### src/rtl/dmem_pkg.sv
// dmem_pkg: shared types, response latencies and alignment helper for dmem_ctrl
package dmem_pkg;
  typedef enum logic [1:0] {SZ_B, SZ_H, SZ_W, SZ_D} dmem_size_t;
  typedef enum logic [2:0] {IDLE, RD_ISSUE0, RD_CAP0, RD_ISSUE1, RD_CAP1, WR0, WR1, RESP} dmem_state_t;
  localparam int DMEM_LAT_MISALIGN = 1;
  localparam int DMEM_LAT_ST_W     = 2;
  localparam int DMEM_LAT_ST_D     = 3;
  localparam int DMEM_LAT_LD       = 3;
  localparam int DMEM_LAT_ST_SUB   = 4;
  localparam int DMEM_LAT_LD_D     = 5;
  function automatic logic [2:0] dmem_low_mask(dmem_size_t s);
    return 3'((4'd1 << s) - 4'd1);
  endfunction
endpackage

### src/rtl/dmem_ctrl_if.sv
// dmem_ctrl_if: CPU-side request/response bus of dmem_ctrl
interface dmem_ctrl_if;
  logic        req_valid;
  logic        req_ready;
  logic        req_write;
  logic [1:0]  req_size;
  logic        req_unsigned;
  logic [63:0] req_addr;
  logic [63:0] req_wdata;
  logic        rsp_valid;
  logic [63:0] rsp_rdata;
  logic        rsp_err;
  modport master (
    output req_valid, req_write, req_size, req_unsigned, req_addr, req_wdata,
    input  req_ready, rsp_valid, rsp_rdata, rsp_err
  );
  modport slave (
    input  req_valid, req_write, req_size, req_unsigned, req_addr, req_wdata,
    output req_ready, rsp_valid, rsp_rdata, rsp_err
  );
endinterface

### src/rtl/dmem_lane_align.sv
// dmem_lane_align: sub-word lane extract with sign/zero extension, and sub-word lane merge
module dmem_lane_align
  import dmem_pkg::*;
(
  input  dmem_size_t  size,
  input  logic [1:0]  lane,
  input  logic        zext,
  input  logic [31:0] rd_word,
  input  logic [31:0] old_word,
  input  logic [15:0] st_data,
  output logic [63:0] ld_data,
  output logic [31:0] st_word
);
  logic [4:0]  sh;
  logic [31:0] rs;
  logic [31:0] m;
  assign sh = {lane, 3'b000};
  assign rs = rd_word >> sh;
  assign m  = (size == SZ_B ? 32'h0000_00ff : 32'h0000_ffff) << sh;
  assign ld_data = size == SZ_B ? {{56{~zext & rs[7]}}, rs[7:0]}
                 : size == SZ_H ? {{48{~zext & rs[15]}}, rs[15:0]}
                 : {{32{~zext & rs[31]}}, rs};
  assign st_word = (old_word & ~m) | (({16'h0, st_data} << sh) & m);
endmodule

### src/rtl/dmem_ctrl.sv
// dmem_ctrl: load/store responder over a 32-bit word memory without byte enables.
// DMEM_ALIGN_CHECK_EN: report misaligned requests via rsp_err instead of forcing alignment.
module dmem_ctrl
  import dmem_pkg::*;
(
  input  logic        clk,
  input  logic        reset,
  dmem_ctrl_if.slave  bus,
  output logic [31:0] mem_addr,
  output logic        mem_we,
  output logic [31:0] mem_wdata,
  input  logic [31:0] mem_rdata
);
  dmem_state_t state, next;
  dmem_size_t  size_q, req_size;
  logic        write_q, zext_q, mis, accept, unused_hi;
  logic [31:0] addr_q, req_addr, cap_q, st_word;
  logic [63:0] wdata_q, rdata_q, ld_data;
  assign req_size  = dmem_size_t'(bus.req_size);
  assign accept    = state == IDLE && bus.req_valid;
  assign unused_hi = ^bus.req_addr[63:32];
`ifdef DMEM_ALIGN_CHECK_EN
  logic err_q;
  assign mis      = |(bus.req_addr[2:0] & dmem_low_mask(req_size));
  assign req_addr = bus.req_addr[31:0];
  always_ff @(posedge clk) err_q <= reset ? 1'b0 : accept ? mis : err_q;
  assign bus.rsp_err = state == RESP && err_q;
`else
  assign mis      = 1'b0;
  assign req_addr = {bus.req_addr[31:3], bus.req_addr[2:0] & ~dmem_low_mask(req_size)};
  assign bus.rsp_err = 1'b0;
`endif
  always_ff @(posedge clk) state <= reset ? IDLE : next;
  always_comb begin
    next = state;
    case (state)
      IDLE:      next = !bus.req_valid ? IDLE : mis ? RESP : bus.req_write && bus.req_size[1] ? WR0 : RD_ISSUE0;
      RD_ISSUE0: next = RD_CAP0;
      RD_CAP0:   next = write_q ? WR0 : size_q == SZ_D ? RD_ISSUE1 : RESP;
      RD_ISSUE1: next = RD_CAP1;
      RD_CAP1:   next = RESP;
      WR0:       next = size_q == SZ_D ? WR1 : RESP;
      WR1:       next = RESP;
      RESP:      next = IDLE;
    endcase
  end
  // cap_q holds the low word of a double load or the old word of a sub-word store
  always_ff @(posedge clk)
    if (reset) begin
      write_q <= 1'b0;
      zext_q  <= 1'b0;
      size_q  <= SZ_B;
      addr_q  <= '0;
      wdata_q <= '0;
      cap_q   <= '0;
      rdata_q <= '0;
    end else begin
      if (accept) begin
        write_q <= bus.req_write;
        zext_q  <= bus.req_unsigned;
        size_q  <= req_size;
        addr_q  <= req_addr;
        wdata_q <= bus.req_wdata;
      end
      if (state == RD_CAP0) cap_q <= mem_rdata;
      if (state == RD_CAP0 && !write_q && size_q != SZ_D) rdata_q <= ld_data;
      if (state == RD_CAP1) rdata_q <= {mem_rdata, cap_q};
    end
  always_comb begin
    bus.req_ready = state == IDLE;
    bus.rsp_valid = state == RESP;
    bus.rsp_rdata = rdata_q;
    mem_we    = state == WR0 || state == WR1;
    mem_addr  = {addr_q[31:3], state == RD_ISSUE1 || state == RD_CAP1 || state == WR1 || addr_q[2], 2'b00};
    mem_wdata = state == WR1 ? wdata_q[63:32] : size_q[1] ? wdata_q[31:0] : st_word;
  end
  dmem_lane_align u_align (
    .size     (size_q),
    .lane     (addr_q[1:0]),
    .zext     (zext_q),
    .rd_word  (mem_rdata),
    .old_word (cap_q),
    .st_data  (wdata_q[15:0]),
    .ld_data  (ld_data),
    .st_word  (st_word)
  );
endmodule

### src/flat_wrapper.sv
// flat-port wrapper written by rule: the top's interface ports become plain ports
module dmem_ctrl_flat import dmem_pkg::*;
  (clk, reset, mem_addr, mem_we, mem_wdata, mem_rdata, bus_req_valid, bus_req_write, bus_req_size, bus_req_unsigned, bus_req_addr, bus_req_wdata, bus_req_ready, bus_rsp_valid, bus_rsp_rdata, bus_rsp_err);
  dmem_ctrl_if bus_i ();
  input  logic clk;
  input  logic reset;
  output logic [31:0] mem_addr;
  output logic mem_we;
  output logic [31:0] mem_wdata;
  input  logic [31:0] mem_rdata;
  input wire logic [$bits(bus_i.req_valid)-1:0] bus_req_valid;
  input wire logic [$bits(bus_i.req_write)-1:0] bus_req_write;
  input wire logic [$bits(bus_i.req_size)-1:0] bus_req_size;
  input wire logic [$bits(bus_i.req_unsigned)-1:0] bus_req_unsigned;
  input wire logic [$bits(bus_i.req_addr)-1:0] bus_req_addr;
  input wire logic [$bits(bus_i.req_wdata)-1:0] bus_req_wdata;
  output wire logic [$bits(bus_i.req_ready)-1:0] bus_req_ready;
  output wire logic [$bits(bus_i.rsp_valid)-1:0] bus_rsp_valid;
  output wire logic [$bits(bus_i.rsp_rdata)-1:0] bus_rsp_rdata;
  output wire logic [$bits(bus_i.rsp_err)-1:0] bus_rsp_err;
  assign bus_i.req_valid = bus_req_valid;
  assign bus_i.req_write = bus_req_write;
  assign bus_i.req_size = bus_req_size;
  assign bus_i.req_unsigned = bus_req_unsigned;
  assign bus_i.req_addr = bus_req_addr;
  assign bus_i.req_wdata = bus_req_wdata;
  assign bus_req_ready = bus_i.req_ready;
  assign bus_rsp_valid = bus_i.rsp_valid;
  assign bus_rsp_rdata = bus_i.rsp_rdata;
  assign bus_rsp_err = bus_i.rsp_err;
  dmem_ctrl u_core (.clk(clk), .reset(reset), .bus(bus_i), .mem_addr(mem_addr), .mem_we(mem_we), .mem_wdata(mem_wdata), .mem_rdata(mem_rdata));
endmodule
### config.mk
export PLATFORM = ihp-sg13g2
export DESIGN_NAME = dmem_ctrl_flat
export DESIGN_NICKNAME = d
export VERILOG_FILES = /design/src/rtl/dmem_pkg.sv /design/src/rtl/dmem_ctrl_if.sv /design/src/rtl/dmem_lane_align.sv /design/src/rtl/dmem_ctrl.sv /design/src/flat_wrapper.sv
export SDC_FILE = /design/constraint.sdc
export NUM_CORES = 1
export LEC_CHECK = 0
export BUFFER_PORTS_ARGS = -buffer_cell sg13g2_buf_4
export CAP_MARGIN = 20
export CORE_MARGIN = 20
export CORE_UTILIZATION = 49
export CTS_BUF_LIST = sg13g2_buf_4 sg13g2_buf_8 sg13g2_buf_16
export DETAILED_ROUTE_END_ITERATION = 10
export PLACE_DENSITY = 0.78
export SYNTH_ARGS = -nofsm -noshare
export SYNTH_HDL_FRONTEND = slang
export SYNTH_SLANG_ARGS = --single-unit
### constraint.sdc
create_clock -name clk -period 1.15 [get_ports clk]
set_input_delay 0.23 -clock clk [delete_from_list [all_inputs] [get_ports clk]]
set_output_delay 0.23 -clock clk [all_outputs]
set_load 0.005 [all_outputs]
======== After elaboration in Yosys (flattened, before gate mapping) ========
Index checks and enable logic that the tools add are counted.
word-level totals
  word-level logic and storage cells ...... 59
  flip-flop bits (word level) ............. 199
  output and inout bits ................... 132
operators by class
  equality and inequality tests ........... 10
  add/sub/neg operators ................... 1
  muxes and demuxes ....................... 13
  bitwise operators ....................... 10
  shifts and indexed selects .............. 4
  reduce and logical (&&, ||, !) cells .... 13
operators with widths
  operator               count
  $mux W64               4
  $and A32 B32 Y32       2
  $mux W32               2
  $shl A16 B5 Y32        2
  $not A32 Y32           1
  $or A32 B32 Y32        1
  $shr A32 B5 Y32        1
  $pmux W3 S7            1
  $mux W16               1
  $eq A3 B3 Y1 const B   4
  $mux W3                4
  $eq A3 B2 Y1 const B   2
  $logic_and A1 B1 Y1    4
  $logic_or A1 B1 Y1     4
  $and A1 B1 Y1          3
  $and A3 B3 Y3          1
  $eq A3 B1 Y1 const B   1
  $logic_not A3 Y1       1
  $not A3 Y3             1
  $shl A1 B2 Y3 const A  1
  $sub A3 B1 Y3 const B  1
  $eq A2 B1 Y1 const B   1
  $eq A2 B2 Y1 const B   1
  $logic_not A2 Y1       1
  other kinds (6)        6

======== Depth between registers and ports, before layout ========
Gate-level depths: netlist of the first run.
  depth after elaboration ................. 8
  gate-level depth with buffers ........... 11
  depth with buffers taken out ............ 6

======== Cells and area by module ========
Synthesis of the first run repeated with hierarchy kept, for this count alone.
unflattened totals
  cells, all modules ...................... 1511
  area, all modules ....................... 23901.1 µm²
by module, submodules not included
  module           area each (µm²)  times used  sequential area each (µm²)  cells an instance
  dmem_ctrl        21386.3          1           9748.8                      1293
  dmem_lane_align  2514.7           1           0.0                         218

======== Worst setup path after synthesis of the first run ========
No wires, ideal clock.
  kind .................................... reg-to-output
  start point ............................. register u_core.size_q[1]
  end point ............................... output port mem_wdata[30]
  cell stages (with the launch flop) ...... 10
  setup slack ............................. -0.009 ns
  path buffers ............................ 3
  data arrival time ....................... 0.929 ns
  path through ............................ dfrbpq_1 buf_8 buf_4 nor3_2 nand2b_1 buf_1 nor2_1 nor3_1 a21oi_1 o21ai_1
between the ends
  word-level cells in the longest chain between the ends .. 8
  elaborated cells between the ends (all ways) .. 9
RTL lines
  what                     RTL line               text
  from (decl)              dmem_ctrl.sv:15        dmem_size_t size_q, req_size;
  from (signal assigned)   dmem_ctrl.sv:61        size_q <= req_size;
  $logic_not A2 Y1         dmem_lane_align.sv:19  assign m = (size == SZ_B ? 32'h0000_00ff : 32'h0000_ffff) << sh;
  $mux W16                 dmem_lane_align.sv:19
  $shl A16 B5 Y32          dmem_lane_align.sv:19
  $not A32 Y32             dmem_lane_align.sv:23  assign st_word = (old_word & ~m) | (({16'h0, st_data} << sh) & m);
  $and A32 B32 Y32         dmem_lane_align.sv:23
  $or A32 B32 Y32          dmem_lane_align.sv:23
  $mux W32 * (2 in a row)  dmem_ctrl.sv:75        mem_wdata = state == WR1 ? wdata_q[63:32] : size_q[1] ? wdata_q[31:0] : st_word;
  to (decl)                flat_wrapper.sv:9      output logic [31:0] mem_wdata;
Mark *: on every way between the ends. The rest lies on a longest branch, timed or not.

======== Worst setup path in the final report of the first run ========
  start point ............................. register u_core.size_q[1]
  end point ............................... output port mem_wdata[8]
Same word-level chain as after synthesis.

==> results of run 1 <==
cell type report:
class                           instances  area share [%]
Clock buffer                           49            4.96
Clock inverter                          7           0.126
Inverter                               22           0.442
Multi-Input combinational cell        875            30.2
Sequential cell                       199            32.2
Tie cell                              202            4.83
Timing Repair Buffer                  540            27.3
per-stage QoR:
step	setup WS [ps]	instance area [um2]	util (%)	std cells
floorplan	-6.63	21000	-	1443
global placement	-128	25800	65.8	1786
detailed placement	-200	25800	65.9	1787
CTS	-456	27800	71.1	1852
global route	-599	30300	77.5	1894
finish	-496	30300	77.5	1894
layout by cell type (no fill, tap or decap), types with 4 or more instances in the layout:
cell,n
a22oi_1,63
buf_4,280
buf_16,47
nor2_2,20
nand3_1,5
buf_8,85
buf_2,39
and2_2,4
nor2_1,17
nand2_2,102
nand2_1,264
nor3_2,12
nand2b_1,10
dfrbpq_1,193
nand3b_1,4
dlygate4sd3_1,25
o21ai_1,51
tiehi,199
or2_1,8
mux2_1,42
inv_1,27
a221oi_1,27
a21oi_2,133
and2_1,12
a21oi_1,91
dfrbpq_2,6
buf_1,113
cell usage after synthesis (all sizes together):
cell / count
nand3: 5
nand3b: 4
inv: 22
and3: 1
a21oi: 224
o21ai: 51
nor4: 1
a221oi: 27
xor2: 1
tielo: 1
mux2: 43
nand2b: 11
nor2: 37
nor3: 12
and2: 16
nand4: 1
tiehi: 1
nor2b: 4
dfrbpq: 199
a22oi: 63
nand2: 366
buf: 145
or2: 8
power breakdown:
group	switching (mW)	total, mW	internal [mW]
Sequential	0.388	10.8	10.4
Combinational	2.49	5.56	3.07
Clock	2.18	6.33	4.15
per-layer routing:
metal / routed length (um) / global-route usage [%] / vias to the layer above
Metal5: 9 / 0 / -
Metal4: 3770 / 0.733 / 6
Metal3: 23600 / 18.3 / 474
Metal2: 29800 / 30.5 / 5181
Metal1: - / - / 5475
flip-flops by register name, indices dropped and copies added (netlist names):
name,count
u_core.addr_q,32
u_core.bus.rsp_rdata,64
u_core.cap_q,32
u_core.size_q,2
u_core.state,3
u_core.wdata_q,64
u_core.write_q,1
u_core.zext_q,1
cells by family after synthesis:
| logic type | after synthesis | share of synthesized area (%) |
|---|---|---|
| xor gates and xnor gates | 1 | 0.0745 |
| DFF | 199 | 50.1 |
| muxes | 43 | 4.02 |
| buffers and inverters | 167 | 8.34 |
| and+or+nand+nor | 466 | 18.3 |
| other | 2 | 0.0745 |
| AOI/OAI and AO/OA | 365 | 19.2 |
worst max-delay path: cells and delay by family, from the launching register on:
kind,cells,cell delay [ps]
buffers and inverters,2,240
AND/OR/NAND/NOR,3,310
AO/OA/AOI/OAI,2,280
flip-flops,1,200
path summary, 6_finish.rpt:
kind	startpoint	to	slack, ps
worst max-delay path	u_core.size_q[1]$_SDFFE_PP0P_	mem_wdata[8]	-500
worst min-delay path	bus_req_addr[10]	u_core.addr_q[10]$_SDFFE_PP0P_	30
worst max register to register	u_core.addr_q[1]$_SDFFE_PP0P_	u_core.bus.rsp_rdata[16]$_SDFFE_PP0P_	-330
worst min register to register	u_core.wdata_q[27]$_SDFFE_PP0P_	u_core.wdata_q[27]$_SDFFE_PP0P_	290
timing repair:
action,in CTS,in global routing
hold endpoints to repair,2,23
setup buffers,9,20
pin swaps,49,130
hold buffers,2,23
gates resized for setup,84,293
setup endpoints to repair,187,187
==> impl_metrics.csv, run 1 <==
group,metric,value,unit
sta,timing.final.crit_period,1650,ps
placement,dp_hpwl,42500,um
run,maxCapViolations,0,
sta,period_share,143,%
placement,place_congestion,0.593,
sta,rsz0062_at_grt,"true",
sta,drv_slew,0,
critical_path,cp.required,920,ps
layout,nets,2056,
critical_path,end_kind,"primary output",
sta,slew-limit-headroom,87.5,%
power_and_ir_drop,ir_worst_vdd,28.5,mV
critical_path,crit_chain,"nor3_2 > nor2_2 > a21oi_2 > nor2_2 > buf_1 > a221oi_1 > buf_4",
detailed_routing,routedWlPerCell,30.2,um
critical_path,path_class,"flop to primary output",
global_routing,grt_pass1_wl,79400,um
critical_path,path_max_fanout,8,
power_and_ir_drop,power.leakage,851,nW
run_status,outcome,"finished with violations",
sta,timing.fmax,607,MHz
floorplan,die_h,239,um
worst_hold_path,hold_class,"primary input to flop",
global_routing,grt_use_total,12.0,%
layout,nFillCells,1562,
floorplan,core,39200,um2
layout,seqCellArea,9760,um2
floorplan,tap_cells,0,
floorplan,rows,52,
detailed_routing,final_antenna_net_count,0,
sta,whs,25.7,ps
placement,port_buffers,263,
critical_path,slowest_stage,"a221oi_1",
sta,hold_viol,0,
detailed_routing,viasPerCell,5.88,
sta,setup_viol,183,
global_routing,gr-total-overflow,0,
layout,multi_input_area,9170,um2
clock_tree,ctsRootBufferMaster,"buf_8",
worst_hold_path,whs_path_depth,3,
sta,final.setup.tns,-32440,ps
detailed_routing,drc,0,
sta,fin_worst_skew,5.21,ps
floorplan,start_util,49.7,%
logic_synthesis,ys_ff_latch,199,
critical_path,cp-start-kind,"flop",
critical_path,reg2reg_depth,9,
logic_synthesis,syn_area,19500,um2
detailed_routing,vias,11136,
power_and_ir_drop,power_density,749,nW/um2
floorplan,die_x,239,um
logic_synthesis,synthTopCellsByArea,"dfrbpq_1, nand2_1, a21oi_1",
logic_synthesis,synthDistinctLibCells,33,
floorplan,dieArea,57300,um2
clock_tree,clockBufferDepth,3,
critical_path,cp.arrival,1420,ps
sta,worst_pin_slew,313,ps
logic_synthesis,yosysWarnings,1,
global_routing,grt_antenna_before_repair,0,
sta,worst_slack,-496,ps
global_routing,grt_pass1_vias,10805,
sta,drv_fanout,1,
clock_tree,clkTransAtPathRegs,30,ps
floorplan,io_pins,299,
logic_synthesis,syn_avg_cell_area,15.7,um2
layout,antenna_cells,0,
detailed_routing,drt-initial-drc-count,854,
power_and_ir_drop,power,22.7,mW
clock_tree,clk_latency,370,ps
layout,area_growth,55.8,%
logic_synthesis,synthCells,1243,
run_status,violations,"max-fanout violations, negative setup slack",
clock_tree,cts_buffers,49,
detailed_routing,dr.pass1.iters,4,
global_routing,grt_max_degree,17,
detailed_routing,drt-total-wl,57200,um
logic_synthesis,seq_area_frac_synth,50.1,%
clock_tree,cts_tree,"built",
clock_tree,ctsHtreeMaxLevel,5,
logic_synthesis,yosys.area.top_type,"dfrbpq_1",
critical_path,max_stage_delay,210,ps
clock_tree,clock_sinks,199,
layout,drive_above_1_share,38.8,%
logic_synthesis,synth_top_area_share,50.1,%
critical_path,path_common_cell,"nor2_2",
(Power assumes the default switching activity.)
==> run 2, diff against run 1 <==
CORE_UTILIZATION = 54   (was 49)
PLACE_DENSITY = 0.82   (was 0.78)
clock period = 1.55 ns   (was 1.15 ns; I/O delays follow)
==> impl_metrics.csv, run 2 (synthesis results as in run 1) <==
group,metric,value,unit
layout,mostFrequentLayoutCell,"nand2_1",
floorplan,io_pins,299,
run_status,outcome,"finished with violations",
placement,port_buffers,263,
critical_path,cp-start-kind,"flop",
detailed_routing,vias,10548,
sta,setup_viol,40,
power_and_ir_drop,power,15.7,mW
clock_tree,ctsRootBufferMaster,"buf_8",
clock_tree,clockBufferDepth,3,
layout,drive_above_1_share,26.0,%
global_routing,gr-total-overflow,0,
detailed_routing,drt-initial-drc-count,723,
clock_tree,cts_buffers,49,
placement,pre_cts_slack,21.7,ps
floorplan,start_util,55.5,%
sta,worst_slack,-232,ps
sta,timing.fmax,561,MHz
floorplan,die_h,230,um
worst_hold_path,hold_class,"primary input to flop",
power_and_ir_drop,power_density,583,nW/um2
detailed_routing,viasPerCell,5.81,
global_routing,grt_use_total,12.6,%
detailed_routing,drc,0,
critical_path,cp.required,1240,ps
sta,rsz0062_at_grt,"true",
detailed_routing,dr.pass1.iters,5,
detailed_routing,drt-total-wl,51300,um
sta,worst_pin_slew,256,ps
clock_tree,clock_sinks,199,
placement,dp_hpwl,41100,um
run,maxCapViolations,0,
global_routing,grt_pass1_wl,76200,um
critical_path,end_kind,"primary output",
placement,place_congestion,0.608,
floorplan,core,35100,um2
global_routing,grt_max_degree,17,
critical_path,path_max_fanout,8,
sta,whs,101,ps
sta,drv_fanout,1,
clock_tree,ctsHtreeMaxLevel,5,
clock_tree,clk_latency,380,ps
detailed_routing,routedWlPerCell,28.2,um
sta,timing.final.crit_period,1780,ps
global_routing,grt_pass1_vias,10679,
layout,mostFrequentLayoutCells,"nand2_1, buf_4, tiehi",
detailed_routing,final_antenna_net_count,0,
power_and_ir_drop,power.leakage,721,nW
run_status,violations,"max-fanout violations, negative setup slack",
clock_tree,cts_tree,"built",
sta,period_share,115,%
layout,antenna_cells,0,
floorplan,tap_cells,0,
sta,hold_viol,0,
clock_tree,clkTransAtPathRegs,30,ps
floorplan,rows,49,
power_and_ir_drop,ir_worst_vdd,9.31,mV
sta,fin_worst_skew,6.96,ps
sta,slew-limit-headroom,89.8,%
floorplan,dieArea,52900,um2
sta,drv_slew,0,
floorplan,die_x,230,um
critical_path,path_class,"flop to primary output",
critical_path,cp.arrival,1470,ps
layout,nets,1978,
layout,area_growth,38.3,%
global_routing,grt_antenna_before_repair,0,
[run 2: changes by cell type in the layout (fill, tap and decap cells not counted), moves of 31 or more]
| cell | change |
|---|---|
| buf_8 | -35 |
| nand2_1 | +93 |
| nand2_2 | -93 |
| a21oi_2 | -86 |
| buf_16 | -31 |
| a21oi_1 | +86 |
[run 2: worst max-delay path: stages (launching register included)]
cell and delay, ps:
dfrbpq_2 190, buf_1 80, nor2_2 80, nor2_2 60, buf_8 90, mux2_1 140, a21oi_2 70, or2_1 110
a22oi_1 130, buf_4 140
[run 2: final cells by class]
type                       count  area [um2]
sequential                   199        9760
clock buffer                  49        1500
fill                        1523        8180
inverter                      22         138
timing repair buffer         462        5710
clock inverter                 7        38.1
tie                          202        1470
multi-input combinational    875        8320
[run 2: worst paths after layout]
check                                              startpoint                                     to  slack, ps  depth (start not counted)
worst min register to register  u_core.addr_q[2]$_SDFFE_PP0P_          u_core.addr_q[2]$_SDFFE_PP0P_        300                          2
worst min-delay path                         bus_req_addr[24]         u_core.addr_q[24]$_SDFFE_PP0P_        100                          3
worst max-delay path            u_core.size_q[1]$_SDFFE_PP0P_                          mem_wdata[20]       -230                          9
worst max register to register  u_core.size_q[1]$_SDFFE_PP0P_  u_core.bus.rsp_rdata[11]$_SDFFE_PP0P_        -50                         15
[run 2: through the flow]
stage / TNS (ps) / utilization [%] / std cells / cell area, um2
after floorplan: 0 / - / 1443 / 20900
after global placement: 0 / 70.6 / 1743 / 24800
after detailed placement: 0 / 70.6 / 1743 / 24800
after CTS: -4170 / 76.0 / 1805 / 26700
after global routing: -8900 / 76.7 / 1816 / 26900
final: -5600 / 76.7 / 1816 / 26900
[run 2: metal layers]
metal / global-route usage, % / up-vias / routed length (um)
Metal3: 19.3 / 457 / 21900
Metal5: 0 / - / 43
Metal2: 32.1 / 4789 / 26300
Metal4: 0.476 / 10 / 2980
Metal1: - / 5292 / -
[run 2: power by group]
group          internal (mW)  total [mW]  switching (mW)
Clock                   3.08        4.67            1.59
Combinational           1.48        3.02            1.53
Sequential              7.75        8.03           0.279
Total                   12.3        15.7            3.40
[run 2: what timing repair did]
| action | in CTS | in global routing |
|---|---|---|
| gates resized for setup | 70 | 40 |
| endpoints found under the hold margin | 0 | 0 |
| endpoints found under the setup margin | 33 | 82 |
| pin swaps | 24 | 30 |
| cloned | 0 | 0 |
| hold buffers | 0 | 0 |
| setup buffers | 6 | 12 |
==> run 3, diff against run 2 <==
ABC_AREA = 1   (was unset)
CORE_MARGIN = 24   (was 20)
HOLD_SLACK_MARGIN = 0.08   (was unset)
==> impl_metrics.csv, run 3 <==
group,metric,value,unit
worst_hold_path,min_from,"reset",
critical_path,regToRegStartpoint,"u_core.addr_q[0]$_SDFFE_PP0P_",
floorplan,io_pins,299,
logic_synthesis,synthTopCellsByArea,"dfrbpq_1, a21oi_1, o21ai_1",
logic_synthesis,yosysWarnings,1,
logic_synthesis,synth_ff_type,"dfrbpq_1",
clock_tree,cts_tree,"built",
detailed_routing,dr.pass1.iters,4,
layout,nets,2025,
critical_path,cp.arrival,1490,ps
power_and_ir_drop,seqPwrFrac,44.4,%
sta,worst_pin_slew,233,ps
power_and_ir_drop,p_int,16.0,mW
critical_path,cp-endpoint,"mem_wdata[14]",
critical_path,reg2reg_depth,8,
logic_synthesis,yosys.area.top_type,"dfrbpq_1",
floorplan,core,34000,um2
sta,rsz0062_at_grt,"true",
sta,worst_slack,-247,ps
power_and_ir_drop,switching_share,29.2,%
sta,drv_slew,0,
detailed_routing,vias,10846,
sta,timing.final.crit_period,1800,ps
floorplan,die_h,235,um
sta,final.setup.tns,-5260,ps
sta,fin_worst_skew,7.53,ps
critical_path,r2r_setup_slack,90,ps
logic_synthesis,synth_common_cells,"a21oi_1, dfrbpq_1, o21ai_1",
sta,drv_fanout,1,
logic_synthesis,synth_top_area_share,51.4,%
logic_synthesis,synthDistinctLibCells,27,
detailed_routing,drc,0,
detailed_routing,routedWlPerCell,28.1,um
run_status,violations,"max-fanout violations, negative setup slack",
sta,period_share,116,%
global_routing,grtUsagemetal2,30.7,%
logic_synthesis,synth.most_common_cell,"a21oi_1",
sta,slew-limit-headroom,90.7,%
logic_synthesis,syn_area,19000,um2
floorplan,tap_cells,0,
logic_synthesis,seq_area_frac_synth,51.4,%
placement,placed_cell_area,24400,um2
detailed_routing,final_antenna_net_count,0,
global_routing,grt_pass1_wl,76900,um
layout,mostFrequentLayoutCells,"buf_4, a21oi_1, tiehi",
sta,timing.fmax,556,MHz
layout,drive_above_1_share,24.0,%
worst_hold_path,hold_class,"primary input to flop",
power_and_ir_drop,netSwitchingPower,6.58,mW
sta,setup_viol,32,
layout,area_growth,40.4,%
detailed_routing,drt-initial-drc-count,765,
critical_path,r2r-end,"u_core.bus.rsp_rdata[6]$_SDFFE_PP0P_",
global_routing,use_metal4,0.514,%
power_and_ir_drop,power_frac_comb,35.0,%
clock_tree,clk_latency,370,ps
power_and_ir_drop,power.leakage,692,nW
placement,dp_hpwl,41900,um
global_routing,top_usage_layer,"Metal2",
critical_path,crit_path_start,"u_core.size_q[1]$_SDFFE_PP0P_",
critical_path,cp.required,1240,ps
clock_tree,clkTransAtPathRegs,30,ps
sta,whs,116,ps
power_and_ir_drop,ir_worst_vdd,31.4,mV
global_routing,grt_max_degree,17,
clock_tree,clockBufferDepth,3,
clock_tree,ctsRootBufferMaster,"buf_8",
clock_tree,ctsHtreeMaxLevel,5,
global_routing,grt_antenna_before_repair,0,
global_routing,gr-total-overflow,0,
floorplan,start_util,55.8,%
critical_path,path_class,"flop to primary output",
sta,hold_viol,0,
placement,place_congestion,0.580,
layout,stdcell_area,26600,um2
detailed_routing,viasPerCell,5.82,
floorplan,rows,48,
clock_tree,cts_buffers,49,
layout,mostFrequentLayoutCell,"buf_4",
logic_synthesis,ys_ff_latch,199,
layout,antenna_cells,0,
layout,finalNonFillerCells,1863,
clock_tree,clock_sinks,199,
placement,dpl.cell_count,1775,
critical_path,end_kind,"primary output",
floorplan,dieArea,55400,um2
global_routing,grtUsagemetal3,18.9,%
detailed_routing,drt-total-wl,52400,um
critical_path,cp-start-kind,"flop",
clock_tree,cts-hold-fix-buffers,0,
run_status,outcome,"finished with violations",
logic_synthesis,syn_avg_cell_area,14.8,um2
power_and_ir_drop,power,22.6,mW
power_and_ir_drop,p_clk_share,20.6,%
logic_synthesis,synthCells,1284,
power_and_ir_drop,power_density,848,nW/um2
run,maxCapViolations,0,
floorplan,die_x,235,um
global_routing,grt_pass1_vias,10612,
global_routing,grt_use_total,12.2,%
placement,port_buffers,263,
critical_path,path_max_fanout,8,
## run 3: cell types whose count changed after synthesis, sizes merged, moves of 14 or more
cell    previous run  this run
nand2            366       139
nand3              5        42
o21ai             51       198
inv               22       158
a21oi            224       275
and2              16         2
a221oi            27         0
mux2              43         7
## run 3: through the flow
stage               setup slack, ps  utilization, %
CTS                            -200            77.2
global route                   -339            78.3
global placement                107            71.7
floorplan                       362               -
detailed placement             81.2            71.7
finish                         -247            78.3
## run 3: cells by family after synthesis
logic type | after synthesis | synth area share [%]
flops | 199 | 51.4
other cells | 2 | 0.0766
compound gates | 537 | 26.4
mux | 7 | 0.670
buf+inv | 299 | 11.3
simple gates | 239 | 10.0
xor+xnor | 1 | 0.0766
## run 3: worst min path at each step
stage | end | slack, ps | cells past startpoint
3_5_place_dp | u_core.wdata_q[33]$_SDFFE_PP0P_ | 280 | 2
4_1_cts | u_core.bus.rsp_rdata[7]$_SDFFE_PP0P_ | 100 | 2
5_1_grt | u_core.bus.rsp_rdata[7]$_SDFFE_PP0P_ | 90 | 2
2_1_floorplan | u_core.addr_q[10]$_SDFFE_PP0P_ | 260 | 2
6_report | u_core.bus.rsp_rdata[7]$_SDFFE_PP0P_ | 120 | 2
3_3_place_gp | u_core.wdata_q[33]$_SDFFE_PP0P_ | 280 | 2
## run 3: layout make-up
type | instances | area [um2]
Timing Repair Buffer | 464 | 5760
Clock inverter | 7 | 38.1
Sequential cell | 199 | 9760
Tie cell | 202 | 1470
Fill cell | 1368 | 7350
Clock buffer | 49 | 1500
Multi-Input combinational cell | 784 | 7200
Inverter | 158 | 889
## run 3: critical path, cell delays in order, from the launching register on
cell      delay, ps
dfrbpq_2        200
nor2_2          130
a21oi_2         130
buf_8           110
o21ai_1         100
nand2_1         100
a22oi_1         190
buf_4           160
## run 3: routing by layer
layer | vias to the layer above | routed length, um
Metal5 | - | 0
Metal2 | 4978 | 26300
Metal3 | 469 | 22800
Metal1 | 5399 | -
Metal4 | 0 | 3370
## run 3: repair_timing
| item | in CTS | in global routing |
|---|---|---|
| pin swaps | 32 | 40 |
| setup buffers | 18 | 24 |
| endpoints found under the setup margin | 33 | 68 |
| resized for setup | 48 | 59 |
## run 3: power by group through the flow
| stage | Combinational, mW | Clock, mW | Sequential, mW |
|---|---|---|---|
| 2_1_floorplan | 4.03 | 0 | 9.80 |
| 3_3_place_gp | 6.96 | 0 | 10.0 |
| 3_5_place_dp | 7.17 | 0 | 10.1 |
| 4_1_cts | 7.52 | 4.68 | 10.0 |
| 5_1_grt | 8.61 | 4.90 | 10.1 |
| 6_report | 7.90 | 4.66 | 10.0 |
